File: src/rtl/slice_serial_subtractor.sv
// Serial subtractor d = a - b, one 4-bit lookahead slice per clock, LS slice first.
// Latency: WIDTH/4 cycles from accept to out_valid; result held until out_ready.
// Backpressure: no accept outside IDLE; SUB_BACK2BACK_EN lets DONE release and accept on one edge.
module slice_serial_subtractor #(
   parameter int WIDTH = 16
) (
   input  logic             clk,
   input  logic             rst,
   input  logic             in_valid,
   output logic             in_ready,
   input  logic [WIDTH-1:0] a,
   input  logic [WIDTH-1:0] b,
   output logic             out_valid,
   input  logic             out_ready,
   output logic [WIDTH-1:0] d,
   output logic             borrow,
   output logic             overflow
);

   localparam int NSLICE = WIDTH / 4;
   localparam int KW     = (NSLICE > 1) ? $clog2(NSLICE) : 1;
   localparam logic [KW-1:0] LAST_K = KW'(NSLICE - 1);

   typedef enum logic [1:0] {IDLE = 2'd0, RUN = 2'd1, DONE = 2'd2} state_t;

   state_t           state, state_nxt;
   logic [WIDTH-1:0] x_sr, y_sr;
   logic             carry;
   logic [KW-1:0]    k;
   logic             accept, last;
   logic [3:0]       p, g, s;
   logic             c1, c2, c3, c4;

   assign accept = in_valid & in_ready;
   assign last   = (k == LAST_K);

   always_ff @(posedge clk or posedge rst) begin
      if (rst) state <= IDLE;
      else     state <= state_nxt;
   end

   always_comb begin
      state_nxt = state;
      case (state)
         IDLE: if (accept) state_nxt = RUN;
         RUN:  if (last) state_nxt = DONE;
         DONE: begin
`ifdef SUB_BACK2BACK_EN
            if (accept)         state_nxt = RUN;
            else if (out_ready) state_nxt = IDLE;
`else
            if (out_ready) state_nxt = IDLE;
`endif
         end
         default: state_nxt = IDLE;
      endcase
   end

   // in_ready is gated by rst so it reads 0 for the whole reset pulse
   always_comb begin
      in_ready  = 1'b0;
      out_valid = 1'b0;
      case (state)
         IDLE: in_ready = ~rst;
         DONE: begin
            out_valid = 1'b1;
`ifdef SUB_BACK2BACK_EN
            in_ready  = out_ready & ~rst;
`endif
         end
         default: ;
      endcase
   end

   // Lookahead on the current low slice of the shifting operand registers
   always_comb begin
      p  = x_sr[3:0] ^ y_sr[3:0];
      g  = x_sr[3:0] & y_sr[3:0];
      c1 = g[0] | (p[0] & carry);
      c2 = g[1] | (p[1] & g[0]) | (p[1] & p[0] & carry);
      c3 = g[2] | (p[2] & g[1]) | (p[2] & p[1] & g[0]) | (p[2] & p[1] & p[0] & carry);
      c4 = g[3] | (p[3] & g[2]) | (p[3] & p[2] & g[1]) | (p[3] & p[2] & p[1] & g[0])
         | (p[3] & p[2] & p[1] & p[0] & carry);
      s  = p ^ {c3, c2, c1, carry};
   end

   always_ff @(posedge clk or posedge rst) begin
      if (rst) begin
         x_sr     <= '0;
         y_sr     <= '0;
         carry    <= 1'b0;
         k        <= '0;
         d        <= '0;
         borrow   <= 1'b0;
         overflow <= 1'b0;
      end else if (accept) begin
         x_sr  <= a;
         y_sr  <= ~b;
         carry <= 1'b1;
         k     <= '0;
         d     <= '0;
      end else if (state == RUN) begin
         x_sr       <= x_sr >> 4;
         y_sr       <= y_sr >> 4;
         carry      <= c4;
         k          <= k + 1'b1;
         d[4*k +: 4] <= s;
         if (last) begin
            borrow   <= ~c4;
            overflow <= c3 ^ c4;
         end
      end
   end

endmodule

File: config.mk
export PLATFORM = ihp-sg13g2
export DESIGN_NAME = slice_serial_subtractor
export DESIGN_NICKNAME = d
export VERILOG_FILES = /design/src/rtl/slice_serial_subtractor.sv
export SDC_FILE = /design/constraint.sdc
export NUM_CORES = 1
export LEC_CHECK = 0
export BUFFER_PORTS_ARGS = -buffer_cell sg13g2_buf_2
export CAP_MARGIN = 15
export CORE_MARGIN = 30
export CORE_UTILIZATION = 45
export CTS_CLUSTER_SIZE = 6
export DETAILED_ROUTE_END_ITERATION = 8
export PLACE_DENSITY = 0.72
export SLEW_MARGIN = 20
export SYNTH_ARGS = -nofsm -noshare
export SYNTH_HDL_FRONTEND = slang
export SYNTH_SLANG_ARGS = --single-unit
File: constraint.sdc
create_clock -name clk -period 1.25 [get_ports clk]
set_clock_uncertainty 0.1 [all_clocks]
set_input_delay 0.0625 -clock clk [delete_from_list [all_inputs] [get_ports clk]]
set_output_delay 0.0625 -clock clk [all_outputs]
set_load 0.01 [all_outputs]
# Word level (Yosys, flattened, before mapping)
# Index checks and enable logic that the tools add are counted.
# totals
in_bits	36
regBits	55
elab_cells	74
output_inout_bits	20
# op_classes
shift	2
n_reduce_logical	4
n_eq_ne	6
mux	17
bitwise	35
addsub	2
# op_table
op	n
two-way mux 16 bit	6
negator 4 -> 34 bit	1
variable shift 4 x 34 -> 16 bit (first input constant)	1
variable part select 4 x 34 -> 16 bit	1
AND 1 bit	17
bitwise mux 16 bit	1
NOT 16 bit	1
two-way mux 2 bit	5
bitwise OR 1 bit	10
bitwise XOR 4 bit	2
!= test 2 bit (second input constant)	3
one-hot mux 2 bit (3 select lines)	1
AND reduction 3 bit	2
AND 4 bit	1
equality test 2 bit (second input constant)	2
two-way mux 1 bit	4
NOT 1 bit	3
adder 2 x 1 -> 2 bit (second input constant)	1
equality test 2 x 1 -> 1 bit (second input constant)	1
logical NOT 2 bit	1
nonzero test 2 bit	1
bitwise XOR 1 bit	1

# Longest topological paths before layout
# Gate-level depths: netlist (run 1).
# logic_depth
word_depth	10
mapped_depth	7

# Least setup slack after synthesis (run 1)
# No wires, ideal clock.
# synth_timing
kind	register to register
from	register state[1]
to	register y_sr[3]
synth_period_minus_slack_ns	1.072
path_stages_with_launch	8
arrival_ns	0.851
path_slack_ns	0.178
path_cell_list	dfrbpq_1 -> nor3_2 -> and2_1 -> buf_8 -> nor2_2 -> buf_8 -> a221oi_1 -> inv_1
# synth_between
elab_chain_cells	4
elab_cells_between_ends	6
cone_classes	eq/ne (1); mux (2); bitwise (1); reduce/logical (2)
# synth_rtl
item	line	text
start, declared	26	state_t state, state_nxt;
start signal, assigned	39	else state <= state_nxt;
logical NOT 2 bit (*)	63	case (state)
two-way mux 1 bit (*)	63	
named net in_ready	10	output logic in_ready,
AND 1 bit (*)	34	assign accept = in_valid & in_ready;
two-way mux 16 bit or nonzero test 2 bit (tied branches)	--	
end signal, assigned	98	y_sr <= ~b;
end signal, assigned	104	y_sr <= y_sr >> 4;
end, declared	27	logic [WIDTH-1:0] x_sr, y_sr;
# Mark *: on every way through the listed nets, which the timed path passes. The rest lies on a longest branch.
# A chain may end at the register's enable or synchronous reset.

# Final worst setup path (run 1)
# layout_timing
from	register x_sr[0]
to	register borrow
# layout_between
elab_chain_cells	5
elab_cells_between_ends	8
cone_classes	bitwise (8)
# layout_rtl
item	line	text
start, declared	27	
start signal, assigned	103	x_sr <= x_sr >> 4;
AND 4 bit or bitwise XOR 4 bit (tied branches)	78, 77	
AND 1 bit (on tied branches)	82, 83	
bitwise OR 1 bit or AND 1 bit (tied branches)	82, 83	
bitwise OR 1 bit (*)	83	| (p[3] & p[2] & p[1] & p[0] & carry);
NOT 1 bit (*)	109	borrow <= ~c4;
end signal, assigned	109	
end, declared	16	output logic borrow,
# Every way passes the cells marked *; elsewhere a longest branch is shown, timed or not.

==> metrics, run 1 <==
post-synthesis cell count 250; tap cells 0; Critical path buffers and inverters 1; shortest period the worst path allows 1.16 ns; final worst path period share 93.1%; # setup viols final 0; area of the core 9810 um2; RSZ-0062 raised after global routing false; Final Max Slew Viols 0; DR DRC count 0; WL Metal2 5190 um; CTS root buf buf_4; Routed Antenna Nets 0; placed cell areas 5120 um2; first-pass GRT wire length 14800 um; dpl hpwl 7180 um; die footprint 25600 um2; Iter 0 DRT Violations between 90 and 100; setup tns final 0 ns; CP Class reg2reg; Yosys cell types 28; Max Cap Viol 0; final number of hold-violating endpoints 0; vias in the first global route 2311; Rel. slew slack 90.1%; Metal3 WL 4260 um; Clock Latency Late Sink between 0.2 and 0.25 ns; Chip Height 160 um; Num CTS Buffers 9; pre-CTS WS between 0.07 and 0.08 ns; fmax about 860 MHz; Port Buffers 55; Clock transition at path regs 0.05 ns; ratio of cells with drive above 1 in the final layout 23.6%; DR WL/cell 25.7 um; Cell Count, Final, Fillers Out 369; max-fanout violation count 0; PwrDens 1040 nW/um2; CP delay by family, top compound AO/OA/AOI/OAI gates; Vias 2153; syn_area_per_cell 18.0 um2; total power around 6.1 mW; CP endpoint kind flop; drt first pass iters 4; Post-Route WL roughly 9500 um; critical path launch point type flop; Mapped Area 4510 um2; placed cell count 324; Final #Nets 406; Syn Nets 286; worst-path maximum fanout 6; IO Count 56; area grow syn2layout 29.3%; Core Util, Final 59.5%; slowest CP cell dfrbpq_2; Worst-Margin Slew roughly 0.25 ns; status completed; final hold slack 0.0343 ns; Vias per Instance 5.83; CTS tree done; Seq/Total Area, Yosys 59.7%; CP cell instances a21oi_1 -> or3_1 -> a22oi_1 -> buf_1 -> o21ai_1 -> mux2_1; Max IR drop VDD just under 9000 uV; Detail Route Metal4 WL 48 um; Worst Path Required roughly 1.3 ns; leak pwr between 200 and 300 nW; max incr delay on CP about 0.22 ns; yosys warns 1; fillers 509; post-route cell area ~5800 um2; Die Span X 160 um; n_diodes 0; initial antenna violation count 0; FF+latch count, synth 55; Clock Path Buffers 2; class of the worst hold path in2reg; Starting Density 46.0%; critical path arrival 1.18 ns; H-tree levels 3; gr usage total 5.12%; GR Overflow Total 0; largest net degree at the start of global routing 9; routability cong. 0.520; clk sinks 55; final worst slack 0.0862 ns; Cell Rows 26
-- cell type report --
| type | count | area (um2) | share of cell area, % |
|---|---|---|---|
| multi-input cells | 162 | 1570 | 26.9 |
| flip-flops and latches | 55 | 2700 | 46.3 |
| inverters | 18 | 99.8 | 1.71 |
| clock inverters | 1 | 5.44 | 0.0933 |
| repair buffers | 124 | 1330 | 22.8 |
| clock buffers | 9 | 131 | 2.24 |
-- tightest hold or removal path: stages --
cell	delay, ns
buf_2	0.06
nand2_1	0.04
buf_2	0.11
o21ai_1	0.06
-- cells in the final DEF (no fill, tap or decap), types with 2 or more instances in the layout --
cell and n:
nand2_1 31, dfrbpq_2 3, xor2_1 4, nor2_1 18, and2_1 3, buf_1 22
xnor2_1 4, buf_2 68, a221oi_1 12, buf_4 9, a21oi_1 5, dfrbpq_1 52
dlygate4sd3_1 34, nor2_2 2, a21o_1 2, nand3_1 25, or2_1 3, a22oi_1 15
inv_1 18, o21ai_1 27, nand2b_1 2
-- routing by layer --
layer / part of all wire [%] / GRT usage, %
Metal2: 55 / 12.3
Metal3: 45 / 8.55
Metal4: 0.51 / 0
Metal5: 0 / 0
-- synth_stat cells --
library cell | number | area [um2]
buf_1 | 8 | 58.1
inv_1 | 18 | 98.0
nand2b_2 | 1 | 14.5
nor3_2 | 1 | 16.3
nor2b_1 | 2 | 18.1
a21oi_1 | 5 | 45.4
buf_4 | 1 | 14.5
or2_1 | 3 | 27.2
nand2_2 | 1 | 10.9
or4_1 | 1 | 14.5
a21o_1 | 2 | 25.4
nand2_1 | 31 | 225
and2_1 | 3 | 27.2
buf_8 | 2 | 47.2
mux2_1 | 1 | 18.1
a221oi_1 | 12 | 174
dfrbpq_1 | 55 | 2690
nand3_1 | 25 | 227
buf_2 | 4 | 36.3
or3_1 | 1 | 12.7
xnor2_1 | 4 | 58.1
nand3b_1 | 1 | 12.7
nor2_1 | 18 | 131
nand2b_1 | 2 | 18.1
nor2_2 | 2 | 21.8
xor2_1 | 4 | 58.1
a22oi_1 | 15 | 163
o21ai_1 | 27 | 245
-- final timing paths --
path / start / end / slack (ns) / cells past startpoint
setup / recovery: x_sr[0] / borrow / 0.09 / 6
setup reg to reg: x_sr[0] / borrow / 0.09 / 6
min in group asynchronous: rst / y_sr[1] / 0.37 / 3
hold reg to reg: d[15] / d[15] / 0.19 / 2
hold / removal: in_valid / y_sr[12] / 0.03 / 4
max in group asynchronous: rst / x_sr[12] / 0.29 / 5
-- registers in the layout, indices dropped and copies added (netlist names) --
register  cells
x_sr         16
overflow      1
d            16
carry         1
k             2
y_sr         16
state         2
borrow        1
-- cells by family after synthesis --
logic type                count (synthesis)  share of synthesized area [%]
and+or+nand+nor                          92                           17.2
buffers and inverters                    33                           5.63
AOI/OAI and AO/OA                        61                           14.5
DFF                                      55                           59.7
xor gates and xnor gates                  8                           2.57
muxes                                     1                          0.402
-- power breakdown --
group / switching, mW / internal, mW / total (mW)
registers: 0.292 / 3.33 / 3.63
clock network: 0.351 / 0.268 / 0.618
logic: 1.04 / 0.787 / 1.83
total: 1.68 / 4.39 / 6.07
-- what timing repair did --
| item | 4_1_cts | 5_1_grt |
|---|---|---|
| hold buffers | 34 | 0 |
| setup buffers | 0 | 1 |
| endpoints found under the hold margin | 37 | 0 |
| endpoints found under the setup margin | 0 | 18 |
| resized for setup | 0 | 8 |
No activity file was read; power rests on OpenSTA's default activity.
==> run 2, diff against run 1 <==
--- a/config.mk
+++ b/config.mk
@@ -11,7 +11,7 @@
 export CORE_UTILIZATION = 45
 export CTS_CLUSTER_SIZE = 6
 export DETAILED_ROUTE_END_ITERATION = 8
-export PLACE_DENSITY = 0.72
+export PLACE_DENSITY = 0.73
 export SLEW_MARGIN = 20
 export SYNTH_ARGS = -nofsm -noshare
 export SYNTH_HDL_FRONTEND = slang
==> metrics, run 2 (synthesis gave the netlist of run 1 again) <==
status completed; Clock Latency Late Sink 0.23 ns (about the same); sequential fraction of design power 59.2% (-0.5 points); worst-path maximum fanout 6 (unchanged); Rel. slew slack 90.5% (+0.43 points); DR WL/cell 25.7 um (-0.24%); Worst-Margin Slew 0.238 ns (-0.0109 ns); ratio of cells with drive above 1 in the final layout 21.9% (-1.7 points); Clock Path Buffers 2 (unchanged); H-tree levels 3 (unchanged); Post-Route WL 9500 um (about the same); WL Metal2 4950 um (-4.5%); CTS root buf buf_4; area grow syn2layout 29.5%; clock network fraction of design power 10.2% (about the same); leak pwr 291 nW (+0.58%); Vias per Instance 5.78 (-0.87%); first-pass GRT wire length 14700 um (-0.44%); Detail Route Metal4 WL 232 um (+380%); DR DRC count 0 (unchanged); shortest period the worst path allows 1.15 ns (-0.0154 ns); area of the core 9810 um2 (unchanged); switching share of power 27.7% (-0.034 points); Vias 2140 (-0.60%); clk sinks 55 (unchanged); biggest regs d x16, x_sr x16, y_sr x16; IO Count 56 (unchanged); Chip Height 160 um (unchanged); largest net degree at the start of global routing 9 (unchanged); reg2reg path depth 6 (unchanged); tap cells 0 (unchanged); reg-to-reg startpoint x_sr[1]; RSZ-0062 raised after global routing false; CP endpoint kind flop; final hold slack 0.0176 ns (-0.0167 ns); CTS tree done; Worst Path Required 1.27 ns (about the same); Max Cap Viol 0 (unchanged); routability cong. 0.520 (about the same); gr usage total 5.07% (-0.053 points); GR Overflow Total 0 (unchanged); dpl hpwl 7230 um (+0.77%); Cell Rows 26 (unchanged); fillers 501 (-1.6%); critical path arrival 1.17 ns (about the same); post-route cell area 5840 um2 (+0.12%); beginning of the critical path x_sr[1]; Port Buffers 55 (unchanged); Starting Density 46.0% (unchanged); fmax 871 MHz (+1.3%); CP Class reg2reg; Num CTS Buffers 9 (unchanged); Comb pwr share 30.7% (+0.6 points); Final #Nets 407 (+0.25%); final number of hold-violating endpoints 0 (unchanged); max-fanout violation count 0 (unchanged); Clock transition at path regs 0.05 ns (about the same); drt first pass iters 4 (unchanged); total power 6.10 mW (+0.46%); # setup viols final 0 (unchanged); Metal3 WL 4310 um (+1.2%); class of the worst hold path in2async; Max IR drop VDD 13300 uV (+52%); initial antenna violation count 0 (unchanged); most common cell after layout, fill and taps aside buf_2; Final Max Slew Viols 0 (unchanged); Routed Antenna Nets 0 (unchanged); vias in the first global route 2247 (-2.8%); die footprint 25600 um2 (unchanged); Internal 4.41 mW (+0.50%); critical path launch point type flop; setup tns final 0 ns (unchanged); NetSw 1.69 mW (+0.33%); final worst path period share 91.9% (-1.2 points); n_diodes 0 (unchanged); placed cell areas 5150 um2 (+0.50%); commonest non-fill, non-tap cells in the layout 63 x buf_2, 55 x dfrbpq_1, 33 x dlygate4sd3_1; Core Util, Final 59.5% (+0.074 points); PwrDens 1040 nW/um2 (+0.33%); Die Span X 160 um (unchanged); Iter 0 DRT Violations 103 (+4.0%)
## run 2: critical path, cell delays in order, from the launching register on
cell	delay [ns]
dfrbpq_1	0.25
a22oi_1	0.10
a21o_1	0.14
a22oi_1	0.13
xnor2_1	0.13
buf_2	0.12
o21ai_1	0.06
## run 2: per-layer routing
layer   vias to the layer above  GRT usage (%)  part of all wire (%)
Metal5                        -              0                     0
Metal4                        0              0                   2.4
Metal3                       42           8.58                    45
Metal2                      947           12.1                    52
Metal1                     1151              -                     -
## run 2: through the flow
step                setup WS [ns]  cells
floorplan                   0.178    250
global placement           0.0684    325
detailed placement         0.0729    325
CTS                        0.0464    368
global route              0.00658    370
finish                      0.102    370
## run 2: area by class of cell
type                    count  area, um2  share of cell area, %
inverters                  18       99.8                   1.71
repair buffers            125       1340                   23.0
multi-input cells         162       1570                   26.8
clock buffers               9        131                   2.24
flip-flops and latches     55       2690                   46.1
clock inverters             1       5.44                 0.0932
## run 2: repair_timing
item                       CTS  global route
gates resized for setup      0             2
hold buffers                33             0
setup buffers                0             2
hold endpoints to repair    33             0
setup endpoints to repair    0            21
## run 2: final timing paths
kind / end / slack (ns)
max in group asynchronous: y_sr[8] / 0.64
min reg2reg: x_sr[7] / 0.19
max reg2reg: d[3] / 0.10
max: d[3] / 0.10
min: state[1] / 0.02
min in group clk: carry / 0.05
## run 2: power groups by stage
stage               Clock, mW  Sequential [mW]  Combinational (mW)
floorplan                   0             3.61                1.18
global placement            0             3.62                1.73
detailed placement          0             3.65                1.78
CTS                     0.644             3.61                1.85
global route            0.696             3.66                2.10
finish                  0.621             3.61                1.87
==> run 3, diff against run 2 <==
--- a/config.mk
+++ b/config.mk
@@ -5,6 +5,7 @@
 export SDC_FILE = /design/constraint.sdc
 export NUM_CORES = 1
 export LEC_CHECK = 0
+export ABC_AREA = 1
 export BUFFER_PORTS_ARGS = -buffer_cell sg13g2_buf_2
 export CAP_MARGIN = 15
 export CORE_MARGIN = 30
==> metrics, run 3 <==
max incr delay on CP 0.23 ns (-0.02 ns); final worst path period share 93.8% (+2.0 points); fmax 852 MHz (-2.1%); post-synthesis cell count 262 (+4.8%); Max IR drop VDD 12000 uV (-10%); Iter 0 DRT Violations 79 (-23%); Detail Route Metal4 WL 65 um (-72%); final worst slack 0.0769 ns (-0.0246 ns); setup tns final 0 ns (unchanged); Syn Nets 298 (+4.2%); drt first pass iters 4 (unchanged); Vias 2077 (-2.9%); switching share of power 28.3% (+0.60 points); CP delay by family, top buffers and inverters; n_diodes 0 (unchanged); final number of hold-violating endpoints 0 (unchanged); CP Class reg2reg; status completed; pre-CTS WS 0.0568 ns (-0.0161 ns); routability cong. 0.530 (+1.8%); Worst-Margin Slew 0.254 ns (+0.0157 ns); Vias per Instance 5.49 (-5.0%); Metal3 WL 4360 um (+1.1%); Chip Height 160 um (-0.25%); CP cell instances inv_2 -> nor2_2 -> buf_1 -> buf_2 -> nand2_1 -> o21ai_1 -> a21o_1; most common cell in the netlist nand2_1; Die Span X 160 um (-0.25%); Rel. slew slack 89.9% (-0.63 points); CP endpoint kind flop; syn_area_per_cell 17.1 um2 (-5.3%); Internal 4.38 mW (-0.67%); Num CTS Buffers 9 (unchanged); Routed Antenna Nets 0 (unchanged); yosys warns 1 (unchanged); Post-Route WL 9280 um (-2.4%); class of the worst hold path in2async; slowest CP cell dfrbpq_1; CTS root buf buf_4; top post-synthesis cells by area dfrbpq_1 60%, nand2_1 9.1%, o21ai_1 8.7%; GR Overflow Total 0 (unchanged); Port Buffers 55 (unchanged); shortest period the worst path allows 1.17 ns (+0.0246 ns); Final Max Slew Viols 0 (unchanged); Cell Rows 26 (unchanged); Clock Path Buffers 2 (unchanged); max-fanout violation count 0 (unchanged); Comb pwr share 31.1% (+0.4 points); CTS tree done; Seq/Total Area, Yosys 60.2% (+0.48 points); Clock transition at path regs 0.05 ns (about the same); commonest non-fill, non-tap cells in the layout 65 x buf_2, 56 x nand2_1, 55 x dfrbpq_1; reg2reg path depth 7 (+1); biggest regs d x16, x_sr x16, y_sr x16; worst reg2reg setup slack 0.08 ns (-0.02 ns); area grow syn2layout 29.6% (about the same); critical path launch point type flop; Synth top area share 60.2% (+0.48 points); final hold slack 0.00814 ns (-0.00949 ns); largest area contributor in the netlist dfrbpq_1; DR DRC count 0 (unchanged); uppermost layer routed Metal4; critical path arrival 1.19 ns (+0.02 ns); clock network fraction of design power 10.3% (about the same); vias in the first global route 2254 (+0.31%); tap cells 0 (unchanged); RSZ-0062 raised after global routing false; first-pass GRT wire length 14300 um (-2.8%); Yosys cell types 21 (-25%); most common cell after layout, fill and taps aside buf_2; total power 6.11 mW (+0.17%); # setup viols final 0 (unchanged); Clock Latency Late Sink 0.24 ns (about the same); NetSw 1.73 mW (+2.4%); clk sinks 55 (unchanged); Final #Nets 415 (+2.0%); die footprint 25500 um2 (-0.50%); dpl hpwl 7080 um (-2.1%); largest net degree at the start of global routing 9 (unchanged); DR WL/cell 24.5 um (-4.4%); Mapped Area 4480 um2 (-0.80%); reg-to-reg startpoint state[0]; Starting Density 45.8% (-0.15 points); Crit path depth 7 (+1); Max Cap Viol 0 (unchanged); worst-path maximum fanout 8 (+2); initial antenna violation count 0 (unchanged); IO Count 56 (unchanged); most frequent cells after synthesis 56 x nand2_1, 55 x dfrbpq_1, 43 x o21ai_1; ratio of cells with drive above 1 in the final layout 24.1% (+2.2 points); Critical path buffers and inverters 3 (+2); gr usage total 4.92% (-0.15 points); H-tree levels 3 (unchanged); PwrDens 1050 nW/um2 (+0.92%); reg2reg end y_sr[8]; WL Metal2 4850 um (-2.1%); Synth Flop Type dfrbpq_1; area of the core 9770 um2 (-0.48%); sequential fraction of design power 58.6% (-0.6 points); Worst Path Required 1.27 ns (about the same); FF+latch count, synth 55 (unchanged); leak pwr 289 nW (-0.79%)
[run 3: what timing repair did]
item / in CTS / in global routing
hold endpoints to repair: 33 / 0
hold buffers: 33 / 0
setup buffers: 0 / 0
setup endpoints to repair: 0 / 14
resized for setup: 0 / 4
[run 3: layout make-up]
| cell class | instances | area [um2] |
|---|---|---|
| flip-flops and latches | 55 | 2690 |
| inverters | 32 | 187 |
| clock buffers | 9 | 131 |
| fillers | 503 | 3970 |
| repair buffers | 114 | 1240 |
| clock inverters | 1 | 5.44 |
| multi-input cells | 167 | 1540 |
[run 3: power by group through the flow]
stage	Combinational (mW)	Clock [mW]	Sequential, mW
final	1.90	0.629	3.58
after detailed placement	1.83	0	3.62
after CTS	1.90	0.651	3.58
after floorplan	1.18	0	3.59
after global routing	2.11	0.711	3.62
after global placement	1.77	0	3.60
[run 3: logic make-up (layout without fill, tap and decap cells)]
group	after synthesis	in the layout	share of synthesized area (%)
buffers and inverters	40	156	5.55
AND/OR/NAND/NOR	88	88	15.9
AO/OA/AOI/OAI	74	74	16.8
flip-flops	55	55	60.2
XOR/XNOR	5	5	1.62
[run 3: metal layers]
layer   vias up  GRT usage (%)
Metal5        -              0
Metal4        0              0
Metal3       18           8.44
Metal2      925           11.6
Metal1     1134              -
[run 3: worst max path at each step]
stage | startpoint | endpoint | slack, ns
2_1_floorplan | state[1] | y_sr[0] | 0.22
3_3_place_gp | state[1] | y_sr[4] | 0.11
3_5_place_dp | state[0] | y_sr[4] | 0.06
4_1_cts | state[0] | y_sr[4] | 0.04
5_1_grt | state[0] | y_sr[1] | 0.002
6_report | state[0] | y_sr[8] | 0.08
[run 3: metrics by stage]
stage	util, %	cell area, um2	cells
after floorplan	-	4480	262
after global placement	52.4	5110	335
after detailed placement	52.4	5110	335
after CTS	59.3	5790	378
after global routing	59.4	5800	378
final	59.4	5800	378
